File: src/rtl/shift_unit_n.sv
`default_nettype none
// ============================================================================
// Module   : shift_unit_n
// Brief    : Multi-mode shift register (LSR/ASR/LSL/ROR), one bit per clock,
//            with start/busy/done handshake. Optional serial I/O is enabled
//            by defining SHIFT_UNIT_SERIAL_IO_EN.
// Revision : 1.0
// ============================================================================
module shift_unit_n #(
  parameter int WIDTH = 8,
  parameter int AMT_W = 3
) (
  input  logic              clk,
  input  logic              reset,
  input  logic              load,
  input  logic [WIDTH-1:0]  load_value,
  input  logic              start,
  input  logic [1:0]        op,
  input  logic [AMT_W-1:0]  amount,
`ifdef SHIFT_UNIT_SERIAL_IO_EN
  input  logic              ser_in,
  output logic              ser_out,
`endif
  output logic              busy,
  output logic              done,
  output logic [WIDTH-1:0]  q
);

  localparam logic [1:0] C_OP_LSR = 2'b00;
  localparam logic [1:0] C_OP_ASR = 2'b01;
  localparam logic [1:0] C_OP_LSL = 2'b10;
  localparam logic [1:0] C_OP_ROR = 2'b11;

  localparam logic [AMT_W-1:0] C_AMT_ZERO = '0;
  localparam logic [AMT_W-1:0] C_AMT_ONE  = AMT_W'(1);

  typedef enum logic [0:0] {
    ST_IDLE  = 1'b0,
    ST_SHIFT = 1'b1
  } state_t;

  state_t           r_state;
  state_t           w_state_nxt;
  logic [AMT_W-1:0] r_cnt;
  logic [AMT_W-1:0] w_cnt_nxt;
  logic [1:0]       r_op;
  logic [1:0]       w_op_nxt;
  logic [WIDTH-1:0] r_q;
  logic [WIDTH-1:0] w_q_nxt;
  logic             r_done;
  logic             w_done_nxt;
  logic             r_zero_pend;
  logic             w_zero_pend_nxt;
  logic             w_fill;
  logic [WIDTH-1:0] w_shifted;

`ifdef SHIFT_UNIT_SERIAL_IO_EN
  logic r_ser_out;
  logic w_out_bit;

  assign w_fill    = ser_in;
  assign w_out_bit = (r_op == C_OP_LSL) ? r_q[WIDTH-1] : r_q[0];
  assign ser_out   = r_ser_out;

  always_ff @(posedge clk) begin
    if (reset) begin
      r_ser_out <= 1'b0;
    end else if (r_state == ST_SHIFT) begin
      r_ser_out <= w_out_bit;
    end
  end
`else
  assign w_fill = 1'b0;
`endif

  // Single-position shift of the current contents using the latched mode.
  always_comb begin
    w_shifted = r_q;
    case (r_op)
      C_OP_LSR: w_shifted = {w_fill, r_q[WIDTH-1:1]};
      C_OP_ASR: w_shifted = {r_q[WIDTH-1], r_q[WIDTH-1:1]};
      C_OP_LSL: w_shifted = {r_q[WIDTH-2:0], w_fill};
      C_OP_ROR: w_shifted = {r_q[0], r_q[WIDTH-1:1]};
      default:  w_shifted = r_q;
    endcase
  end

  always_comb begin
    w_state_nxt     = r_state;
    w_cnt_nxt       = r_cnt;
    w_op_nxt        = r_op;
    w_q_nxt         = r_q;
    // A zero-amount start completes one edge after it was accepted.
    w_done_nxt      = r_zero_pend;
    w_zero_pend_nxt = 1'b0;
    case (r_state)
      ST_IDLE: begin
        if (load) begin
          w_q_nxt = load_value;
        end else if (start) begin
          if (amount == C_AMT_ZERO) begin
            w_zero_pend_nxt = 1'b1;
          end else begin
            w_op_nxt    = op;
            w_cnt_nxt   = amount;
            w_state_nxt = ST_SHIFT;
          end
        end
      end
      ST_SHIFT: begin
        w_q_nxt   = w_shifted;
        w_cnt_nxt = r_cnt - C_AMT_ONE;
        if (r_cnt == C_AMT_ONE) begin
          w_state_nxt = ST_IDLE;
          w_done_nxt  = 1'b1;
        end
      end
      default: begin
        w_state_nxt = ST_IDLE;
      end
    endcase
  end

  always_ff @(posedge clk) begin
    if (reset) begin
      r_state     <= ST_IDLE;
      r_cnt       <= '0;
      r_op        <= C_OP_LSR;
      r_q         <= '0;
      r_done      <= 1'b0;
      r_zero_pend <= 1'b0;
    end else begin
      r_state     <= w_state_nxt;
      r_cnt       <= w_cnt_nxt;
      r_op        <= w_op_nxt;
      r_q         <= w_q_nxt;
      r_done      <= w_done_nxt;
      r_zero_pend <= w_zero_pend_nxt;
    end
  end

  assign busy = (r_state == ST_SHIFT);
  assign done = r_done;
  assign q    = r_q;

endmodule
`default_nettype wire

File: config.mk
export PLATFORM = ihp-sg13g2
export DESIGN_NAME = shift_unit_n
export DESIGN_NICKNAME = d
export VERILOG_FILES = /design/src/rtl/shift_unit_n.sv
export SDC_FILE = /design/constraint.sdc
export NUM_CORES = 1
export LEC_CHECK = 0
export ABC_AREA = 1
export ABC_CLOCK_PERIOD_IN_PS = 820
export BUFFER_PORTS_ARGS = -buffer_cell sg13g2_buf_2
export CAP_MARGIN = 0
export CORE_MARGIN = 24
export CORE_UTILIZATION = 32
export CTS_CLUSTER_SIZE = 4
export DETAILED_ROUTE_END_ITERATION = 10
export GPL_ROUTABILITY_DRIVEN = 1
export PLACE_DENSITY = 0.65
export SLEW_MARGIN = 0
export SYNTH_ARGS = -nofsm -noshare
export SYNTH_HDL_FRONTEND = slang
export SYNTH_SLANG_ARGS = --single-unit
export TNS_END_PERCENT = 30
File: constraint.sdc
create_clock -name clk -period 0.82 [get_ports clk]
set_input_delay 0.164 -clock clk [delete_from_list [all_inputs] [get_ports clk]]
set_output_delay 0.164 -clock clk [all_outputs]
set_load 0.05 [all_outputs]
# Yosys cells after proc, flatten, opt, wreduce, memory -nomap -nowiden
# Index checks and enable logic that the tools add are counted.
# word_totals
register_bits	16
latchBits	0
ramBits	0
rom_bits	0
mem_count	0
# op_classes
n_addsub	1
multipliers	0
div_mod_pow	0
order_cmp	0
eq_ne	9
shifts	0
mux	15
bitwise	4
n_reduce_logical	6
# op_table
op	count
case mux 8 bit (4 select lines)	1
case mux 8 bit (2 select lines)	1
!= test 2 bit (second input constant)	5
2-to-1 mux 3 bit	3
2-to-1 mux 8 bit	1
2-to-1 mux 1 bit	7
case mux 3 bit (2 select lines)	1
equality test 2 bit (second input constant)	2
NOT 1 bit	4
AND reduction 4 bit	1
OR reduction 4 bit	1
equality test 3 x 1 -> 1 bit (second input constant)	1
logical NOT 3 bit	1
AND reduction 3 bit	1
subtractor 3 x 1 -> 3 bit (second input constant)	1
equality test 2 x 1 -> 1 bit (second input constant)	1
logical NOT 2 bit	1
case mux 1 bit (2 select lines)	1
AND reduction 2 bit	1

# Depth between registers and ports, before layout
# Gate-level depths: netlist of run 1.
# logic_depth
depth_word	5
mapped_depth	6
mapped_depth_nobuf	6

# Least setup slack after synthesis of run 1
# No wires, ideal clock.
# synth_path
path_type	register -> register
start	reg r_state, in the netlist busy
end	reg r_q[5], in the netlist q[5]
setup_ps	124
t_arrival_ps	835
required_time_ps	696
slack_ps	-139
stages_incl_launch_ff	7
period_less_slack_ps	959
cell_sequence	dfrbpq_1 buf_16 inv_2 buf_2 a21oi_1 o21ai_1 a21oi_1
# synth_via
elab_chain_cells	2
elab_cells_between_ends	3
cone_classes	1 x eq/ne; 1 x mux; 1 x bitwise
# synth_lines
element	line	rtl
start: declaration	42	state_t r_state;
start signal: assignment	133	r_state <= w_state_nxt;
NOT 1 bit	n/a	
case mux 8 bit (2 select lines) or != test 2 bit (tied branches)	n/a	
end signal: assignment	136	r_q <= w_q_nxt;
end: declaration	48	logic [WIDTH-1:0] r_q;
# Several ways; a longest one is shown, not always the timed one.
# A chain may end at the register's enable or synchronous reset.

# Final worst setup path of run 1
# layout_path
start	reg r_state, in the netlist busy
end	reg r_q[7], in the netlist q[7]
# layout_via
elab_chain_cells	3
elab_cells_between_ends	5
cone_classes	2 x eq/ne; 1 x mux; 1 x bitwise; 1 x reduce/logical
# layout_lines
element
NOT 1 bit
!= test 2 bit (no line)
AND reduction 2 bit (no line)
# Several ways; a longest one is shown, not always the timed one.

==> impl_metrics.toml, run 1 <==
[outcome]
outcome = "completed"

[sta]
setup_viol = 0
rsz0062_at_grt = "yes"
slew_violations = 0
period_needed_ps = 790
worstMarginPinSlew_ps = 173
whs_ps = 137
drv_fanout = 0
hold_violations = 0
slew_headroom = 0.931
max_freq_mhz = 1270
skew_ps = 6.08
finalWorstSetupSlack_ps = 30.0
min_period_over_period = 0.963

[global_routing]
grt_usage = 0.0368
grt_max_degree = 9
grt_pass1_wl_um = 5510
grt_pass1_vias = 877
grt.overflow.total = 0
antenna_found_initial = 0

[yosys]
synthMostInstantiatedCell = "o21ai_1"
ys_ff_latch = 16
synth_cell_types = 19
syn_area_sq_um = 1650
yosys.area.top_type = "dfrbpq_1"
yosysTopAreaCellShare = 0.474
synth_area_leaders = "dfrbpq_1, o21ai_1, a21oi_1"
synth_cells = 114
ys.flop_type = "dfrbpq_1"
seq_area_frac_synth = 0.474
synth_commonest_cells = "o21ai_1, a21oi_1, dfrbpq_1"
syn-mean-instance-area_sq_um = 14.5
synth_warnings = 1

[worst_setup_path]
end_kind = "flop"
crit_fanout = 7
critPathArrivalTime_ps = 860
path_class = "reg2reg"
required_ps = 890
timing.rr.end = "q[7]"
r2r-start = "busy"
ff2ff_path_depth = 5
crit_path_start_kind = "flop"
rrSetupSlack_ps = 30

[clock_network]
cts_hold_buf = 0
htreeDepth = 2
cts_tree = "done"
cts_root_buf = "buf_4"
clk_pin_slew_ps = 40
numCtsBuffers = 5
clockBufferDepth = 2
insertion_delay_ps = 190
cts.sink_count = 16

[layout]
layout.nets = 194
multiInputGateArea_sq_um = 742
fillers = 326
drive_above_1_share = 0.298
antenna_cells = 0
area.sequential_sq_um = 789
areaGrowthSynthToFinish_pct = 34.2

[power_and_ir_drop]
totalPowerFinal_mw = 1.94
powerDensity_nw_per_um2 = 872
p_leak_nw = 170
ir_worst_vdd_v = 0.00557

[route]
vias_per_cell = 4.98
wirelength_metal2_um = 2110
ant_nets = 0
dr.first_iter.drc_count = 37
wl_metal4_um = 24
wl_um = 3610
wl_per_cell_um = 20.3
drc = 0
vias = 886
wl_metal3_um = 1470
dr.pass1.iters = 4

[hold_path]
hold_start = "reset"
hold_path.class = "in2reg"
min_path_cells = 2
whs_endpoint = "r_cnt[1]"

[floorplanning]
pin_count = 27
coreArea_sq_um = 4870
die_w_um = 120
dieHeight_um = 120
dieArea_sq_um = 14400
fp-row-count = 18
tap_cells = 0
start_util = 0.340

[placed_design]
gp_routability_congestion = 0.479
io_buffers = 26
dp_slack_ps = -3.67
dp_hpwl_um = 2840

[run]
maxCapViolCount = 0
-- what timing repair did --
item / 4_1_cts / 5_1_grt
setup buffers: 0 / 7
endpoints found under the setup margin: 2 / 13
pin swaps: 0 / 4
resized for setup: 2 / 9
-- layout make-up --
| cell class | count | area share |
|---|---|---|
| clock buffer | 8 | 0.0425 |
| inverter | 14 | 0.0368 |
| multi-input combinational | 80 | 0.334 |
| sequential | 16 | 0.356 |
| tie | 16 | 0.0523 |
| timing repair buffer | 44 | 0.178 |
-- sequential cells by signal, indices dropped and copies added (netlist names) --
register,cells
busy,1
r_zero_pend,1
r_cnt,3
done,1
r_op,2
q,8
-- per-layer routing --
layer | up-vias | part of all wire | track usage
Metal3 | 7 | 0.41 | 0.0585
Metal5 | - | 0 | 0
Metal2 | 368 | 0.59 | 0.0926
Metal4 | 0 | 0.0066 | 0
Metal1 | 511 | - | -
-- cell families after synthesis --
kind of cell,Yosys count,synth area share
other cells,1,0.00439
compound gates,45,0.251
buf+inv,17,0.0845
flops,16,0.474
simple gates,35,0.186
-- power by group --
group | total (mW) | switching (mW) | internal [mW]
Sequential | 1.17 | 0.0372 | 1.13
Combinational | 0.313 | 0.195 | 0.117
Clock | 0.455 | 0.191 | 0.264
-- layout by cell type, fill, tap and decap left out, types with 5 or more instances in the layout --
master / instances
a21oi_1: 19
buf_1: 16
buf_2: 29
buf_4: 6
dfrbpq_1: 13
inv_1: 11
nand2_1: 7
nand2_2: 5
nand2b_1: 5
nand3_1: 8
o21ai_1: 23
tiehi: 16
-- worst max path at each step --
stage          start          end  slack [ps]
5_1_grt         busy         q[7]         -40
3_5_place_dp    busy     r_cnt[2]          -4
4_1_cts         busy     r_cnt[2]           6
2_1_floorplan   busy      r_op[0]         -40
3_3_place_gp    busy  r_zero_pend          30
6_report        busy         q[7]          30
-- metrics by stage --
stage,std cells,setup TNS (ps),util,area (sq um)
3_5_place_dp,163,-3.67,0.420,2040
6_report,178,0,0.456,2220
4_1_cts,171,0,0.440,2140
3_3_place_gp,163,0,0.420,2040
5_1_grt,178,-56.9,0.456,2220
2_1_floorplan,129,-137,-,1760
-- critical path: stages (launching register included) --
cell and delay [ps]:
dfrbpq_2 230, inv_2 90, nor2_1 80, a21oi_1 110
nand3_1 60, nor2b_1 100
Note: power is estimated with default switching activity, not from simulation.
==> run 2: changes to the inputs <==
Settings changed: RECOVER_POWER set to 50.
==> run 2 against run 1 <==
Clock power is essentially flat. First-iteration DRC count is the same. Routed wire length shrank 0.17%. Largest cell class unchanged. Critical path depth is the same. Cell count is the same. Die area is the same. Register-to-register slack is essentially flat. Non-clock buffer count is the same. Via count is the same. Sequential share of layout area is essentially flat. Critical endpoint unchanged.
==> impl_metrics.toml, run 2 (synthesis gave the netlist of run 1 again) <==
[worst_setup_path]
end_kind = "flop"
crit_end = "q[7]"
cp_cell_sequence = "inv_2 > nor2_1 > a21oi_1 > nand3_1 > nor2b_1"
worstSetupStartpoint = "busy"
rrSetupSlack_ps = 30
crit_fanout = 7
r2r-start = "busy"
critPathArrivalTime_ps = 860
critPathTopFamily = "simple AND/OR/NAND/NOR gates"
crit_path_start_kind = "flop"
path_depth = 5
cp_slowest_stage_delay_ps = 230
timing.rr.end = "q[7]"
path_class = "reg2reg"
slowest_stage = "dfrbpq_2"
ff2ff_path_depth = 5
cp.buffers_inverters = 1
required_ps = 890

[floorplanning]
fp-row-count = 18
coreArea_sq_um = 4870
tap_cells = 0
dieHeight_um = 120
die_w_um = 120
pin_count = 27
dieArea_sq_um = 14400
start_util = 0.340

[route]
vias_per_cell = 4.98
dr.pass1.iters = 4
vias = 886
drc = 0
wl_um = 3600
dr.first_iter.drc_count = 37
wl_per_cell_um = 20.2
ant_nets = 0

[hold_path]
hold_path.class = "in2reg"

[sta]
min_period_over_period = 0.963
rsz0062_at_grt = "yes"
skew_ps = 6.08
hold_violations = 0
tns_ps = 0
drv_fanout = 0
period_needed_ps = 790
whs_ps = 137
worstMarginPinSlew_ps = 221
slew_violations = 0
slew_headroom = 0.912
setup_viol = 0
max_freq_mhz = 1270

[layout]
drive_above_1_share = 0.292
mostFrequentLayoutCell = "buf_2"
layout.nets = 194
antenna_cells = 0
final_util = 0.456
final_cells = 178
final_cell_mix = "buf_2, o21ai_1, a21oi_1"
largest_reg_flops = 8
areaGrowthSynthToFinish_pct = 34.1

[run]
maxCapViolCount = 0

[global_routing]
grt.overflow.total = 0
grt_pass1_vias = 877
antenna_found_initial = 0
grt_pass1_wl_um = 5510
grt_usage = 0.0368
grt_max_degree = 9

[power_and_ir_drop]
totalPowerFinal_mw = 1.93
powerDensity_nw_per_um2 = 873
p_leak_nw = 170
ir_worst_vdd_v = 0.00557

[clock_network]
cts_tree = "done"
cts.sink_count = 16
htreeDepth = 2
clockBufferDepth = 2
numCtsBuffers = 5
clk_pin_slew_ps = 40
insertion_delay_ps = 190
cts_root_buf = "buf_4"

[placed_design]
place_inst = 163
dp_hpwl_um = 2840
io_buffers = 26
gp_routability_congestion = 0.479

[outcome]
outcome = "completed"
run 2: changes by cell type in the layout (fill, tap and decap cells not counted):
cell   before  now
buf_1      16   17
buf_2      29   28
run 2: worst min-delay path by stage:
stage	cells past startpoint	start	to	slack [ps]
floorplan	1	reset	r_cnt[1]	210
global route	2	reset	r_cnt[1]	140
CTS	2	reset	r_cnt[1]	130
global placement	2	r_zero_pend	done	270
finish	2	reset	r_cnt[1]	140
detailed placement	2	r_zero_pend	done	270
run 2: report_power, final:
group	internal, mW	total (mW)	switching, mW
clock network	0.264	0.455	0.191
logic	0.117	0.312	0.195
registers	1.13	1.17	0.0372
total	1.51	1.93	0.423
run 2: timing repair:
| item | in CTS | in global routing |
|---|---|---|
| endpoints found under the setup margin | 2 | 13 |
| pin swaps | 0 | 4 |
| hold buffers | 0 | 0 |
| gates resized for setup | 2 | 9 |
| setup buffers | 0 | 7 |
run 2: stage by stage:
stage | setup slack [ps] | area [sq um]
floorplan | -37.6 | 1760
detailed placement | -3.67 | 2040
global route | -38.6 | 2220
CTS | 5.69 | 2140
global placement | 27.2 | 2040
finish | 30.0 | 2220
run 2: final cells by class:
cell class                      instances  area (sq um)
Multi-Input combinational cell         80           742
Inverter                               14          81.6
Timing Repair Buffer                   44           394
Tie cell                               16           116
Sequential cell                        16           789
Fill cell                             327          2650
Clock buffer                            8          94.3
run 2: routing by layer:
| metal | global-route usage | routed length, um | up-vias |
|---|---|---|---|
| Metal3 | 0.0585 | 1470 | 7 |
| Metal4 | 0 | 24 | 0 |
| Metal5 | 0 | 0 | - |
| Metal2 | 0.0926 | 2110 | 368 |
| Metal1 | - | - | 511 |
==> run 3: changes to the inputs <==
Settings changed: BUFFER_PORTS_ARGS -buffer_cell sg13g2_buf_2 to unset, DONT_BUFFER_PORTS set to 1, PLACE_DENSITY 0.65 to 0.58.
==> run 3 against run 2 <==
Utilization decreased by 4.3 points. Via count decreased by 4.4%. Global-route usage decreased by 0.34 points. Critical path depth unchanged. Highest routed layer unchanged. First-iteration DRC count increased by 24%.
==> impl_metrics.toml, run 3 (synthesis gave the netlist of run 1 again) <==
[layout]
multiInputGateArea_sq_um = 733
largest_reg_flops = 8
final_cell_mix = "o21ai_1, a21oi_1, tiehi, buf_1, dfrbpq_1"
areaGrowthSynthToFinish_pct = 21.6
final_util = 0.413
fillers = 327
drive_above_1_share = 0.156
layout.nets = 170
antenna_cells = 0
mostFrequentLayoutCell = "o21ai_1"
area.sequential_sq_um = 786

[clock_network]
clockBufferDepth = 2
cts_tree = "done"
numCtsBuffers = 5
cts.sink_count = 16
cts_hold_buf = 0
htreeDepth = 2
insertion_delay_ps = 180
cts_root_buf = "buf_4"
clk_pin_slew_ps = 40

[route]
vias_per_cell = 5.50
ant_nets = 0
dr.first_iter.drc_count = 46
wl_per_cell_um = 22.5
drc = 0
wl_um = 3470
vias = 847
dr.pass1.iters = 4

[worst_setup_path]
cp_cell_sequence = "inv_2 > buf_8 > buf_1 > o21ai_1 > a21oi_1"
cp_slowest_stage_delay_ps = 230
slowest_stage = "dfrbpq_2"
path_class = "reg2reg"
crit_fanout = 8
crit_path_start_kind = "flop"
critPathArrivalTime_ps = 850
end_kind = "flop"
required_ps = 880

[outcome]
outcome = "completed"

[global_routing]
grt.overflow.total = 0
grt_pass1_vias = 818
grt_pass1_wl_um = 5050
grt_max_degree = 9
antenna_found_initial = 0
grt_usage = 0.0334

[power_and_ir_drop]
p_leak_nw = 182
ir_worst_vdd_v = 0.0107
powerDensity_nw_per_um2 = 944
totalPowerFinal_mw = 1.90

[sta]
rsz0062_at_grt = "yes"
tns_ps = 0
slew_violations = 0
worstMarginPinSlew_ps = 222
whs_ps = 25.8
min_period_over_period = 0.966
drv_fanout = 0
hold_violations = 0
skew_ps = 2.92
finalWorstSetupSlack_ps = 28.1
max_freq_mhz = 1260
slew_headroom = 0.912
period_needed_ps = 792
setup_viol = 0

[floorplanning]
coreArea_sq_um = 4870
tap_cells = 0
start_util = 0.340
dieHeight_um = 120
dieArea_sq_um = 14400
fp-row-count = 18
die_w_um = 120
pin_count = 27

[placed_design]
dp_hpwl_um = 2780
io_buffers = 0
dp_slack_ps = 2.92
gp_routability_congestion = 0.483

[run]
maxCapViolCount = 0

[hold_path]
hold_path.class = "in2reg"
==> run 3: changes by cell type in the layout (fill, tap and decap cells not counted) <==
cell | previous run | this run
nor2_2 | 3 | 2
inv_2 | 3 | 2
dfrbpq_2 | 3 | 1
inv_1 | 11 | 12
buf_1 | 17 | 16
dfrbpq_1 | 13 | 15
a21oi_2 | 2 | 1
buf_8 | 1 | 3
buf_2 | 28 | 4
buf_4 | 6 | 5
nor2_1 | 4 | 5
a21oi_1 | 19 | 20
==> run 3: final timing paths <==
kind                from       end  slack [ps]  cells past startpoint
max                 busy      q[0]          30                      5
min                reset  r_cnt[1]          30                      1
min reg2reg  r_zero_pend      done         280                      2
max reg2reg         busy      q[0]          30                      5
==> run 3: repair_timing <==
action / 4_1_cts / 5_1_grt
pin swaps: 0 / 2
setup endpoints to repair: 2 / 14
setup buffers: 0 / 4
resized for setup: 2 / 7
==> run 3: layout make-up <==
cell class,count,area share
sequential,16,0.391
multi-input combinational,80,0.365
timing repair buffer,20,0.100
tie,16,0.0578
clock buffer,8,0.0469
inverter,14,0.0397
==> run 3: routing by layer <==
metal,GRT usage,part of all wire,up-vias,routed length (um)
Metal1,-,-,462,-
Metal2,0.0893,0.58,370,2000
Metal3,0.0492,0.40,15,1400
Metal4,0,0.021,0,72
Metal5,0,0,-,0
==> run 3: critical path: cells and delay by family (launching register included) <==
kind | cells | cell delay [ps]
buffers and inverters | 3 | 280
flip-flops | 1 | 230
AO/OA/AOI/OAI | 2 | 160
==> run 3: where the power goes <==
part / internal, mW / switching (mW)
sequential: 1.13 / 0.0383
clock: 0.264 / 0.194
combinational: 0.0922 / 0.181
total: 1.48 / 0.413
==> run 3: stage by stage <==
stage          cells  cell area, sq um
4_1_cts          150              1950
6_report         154              2010
3_5_place_dp     142              1850
5_1_grt          154              2010
3_3_place_gp     142              1850
2_1_floorplan    129              1760
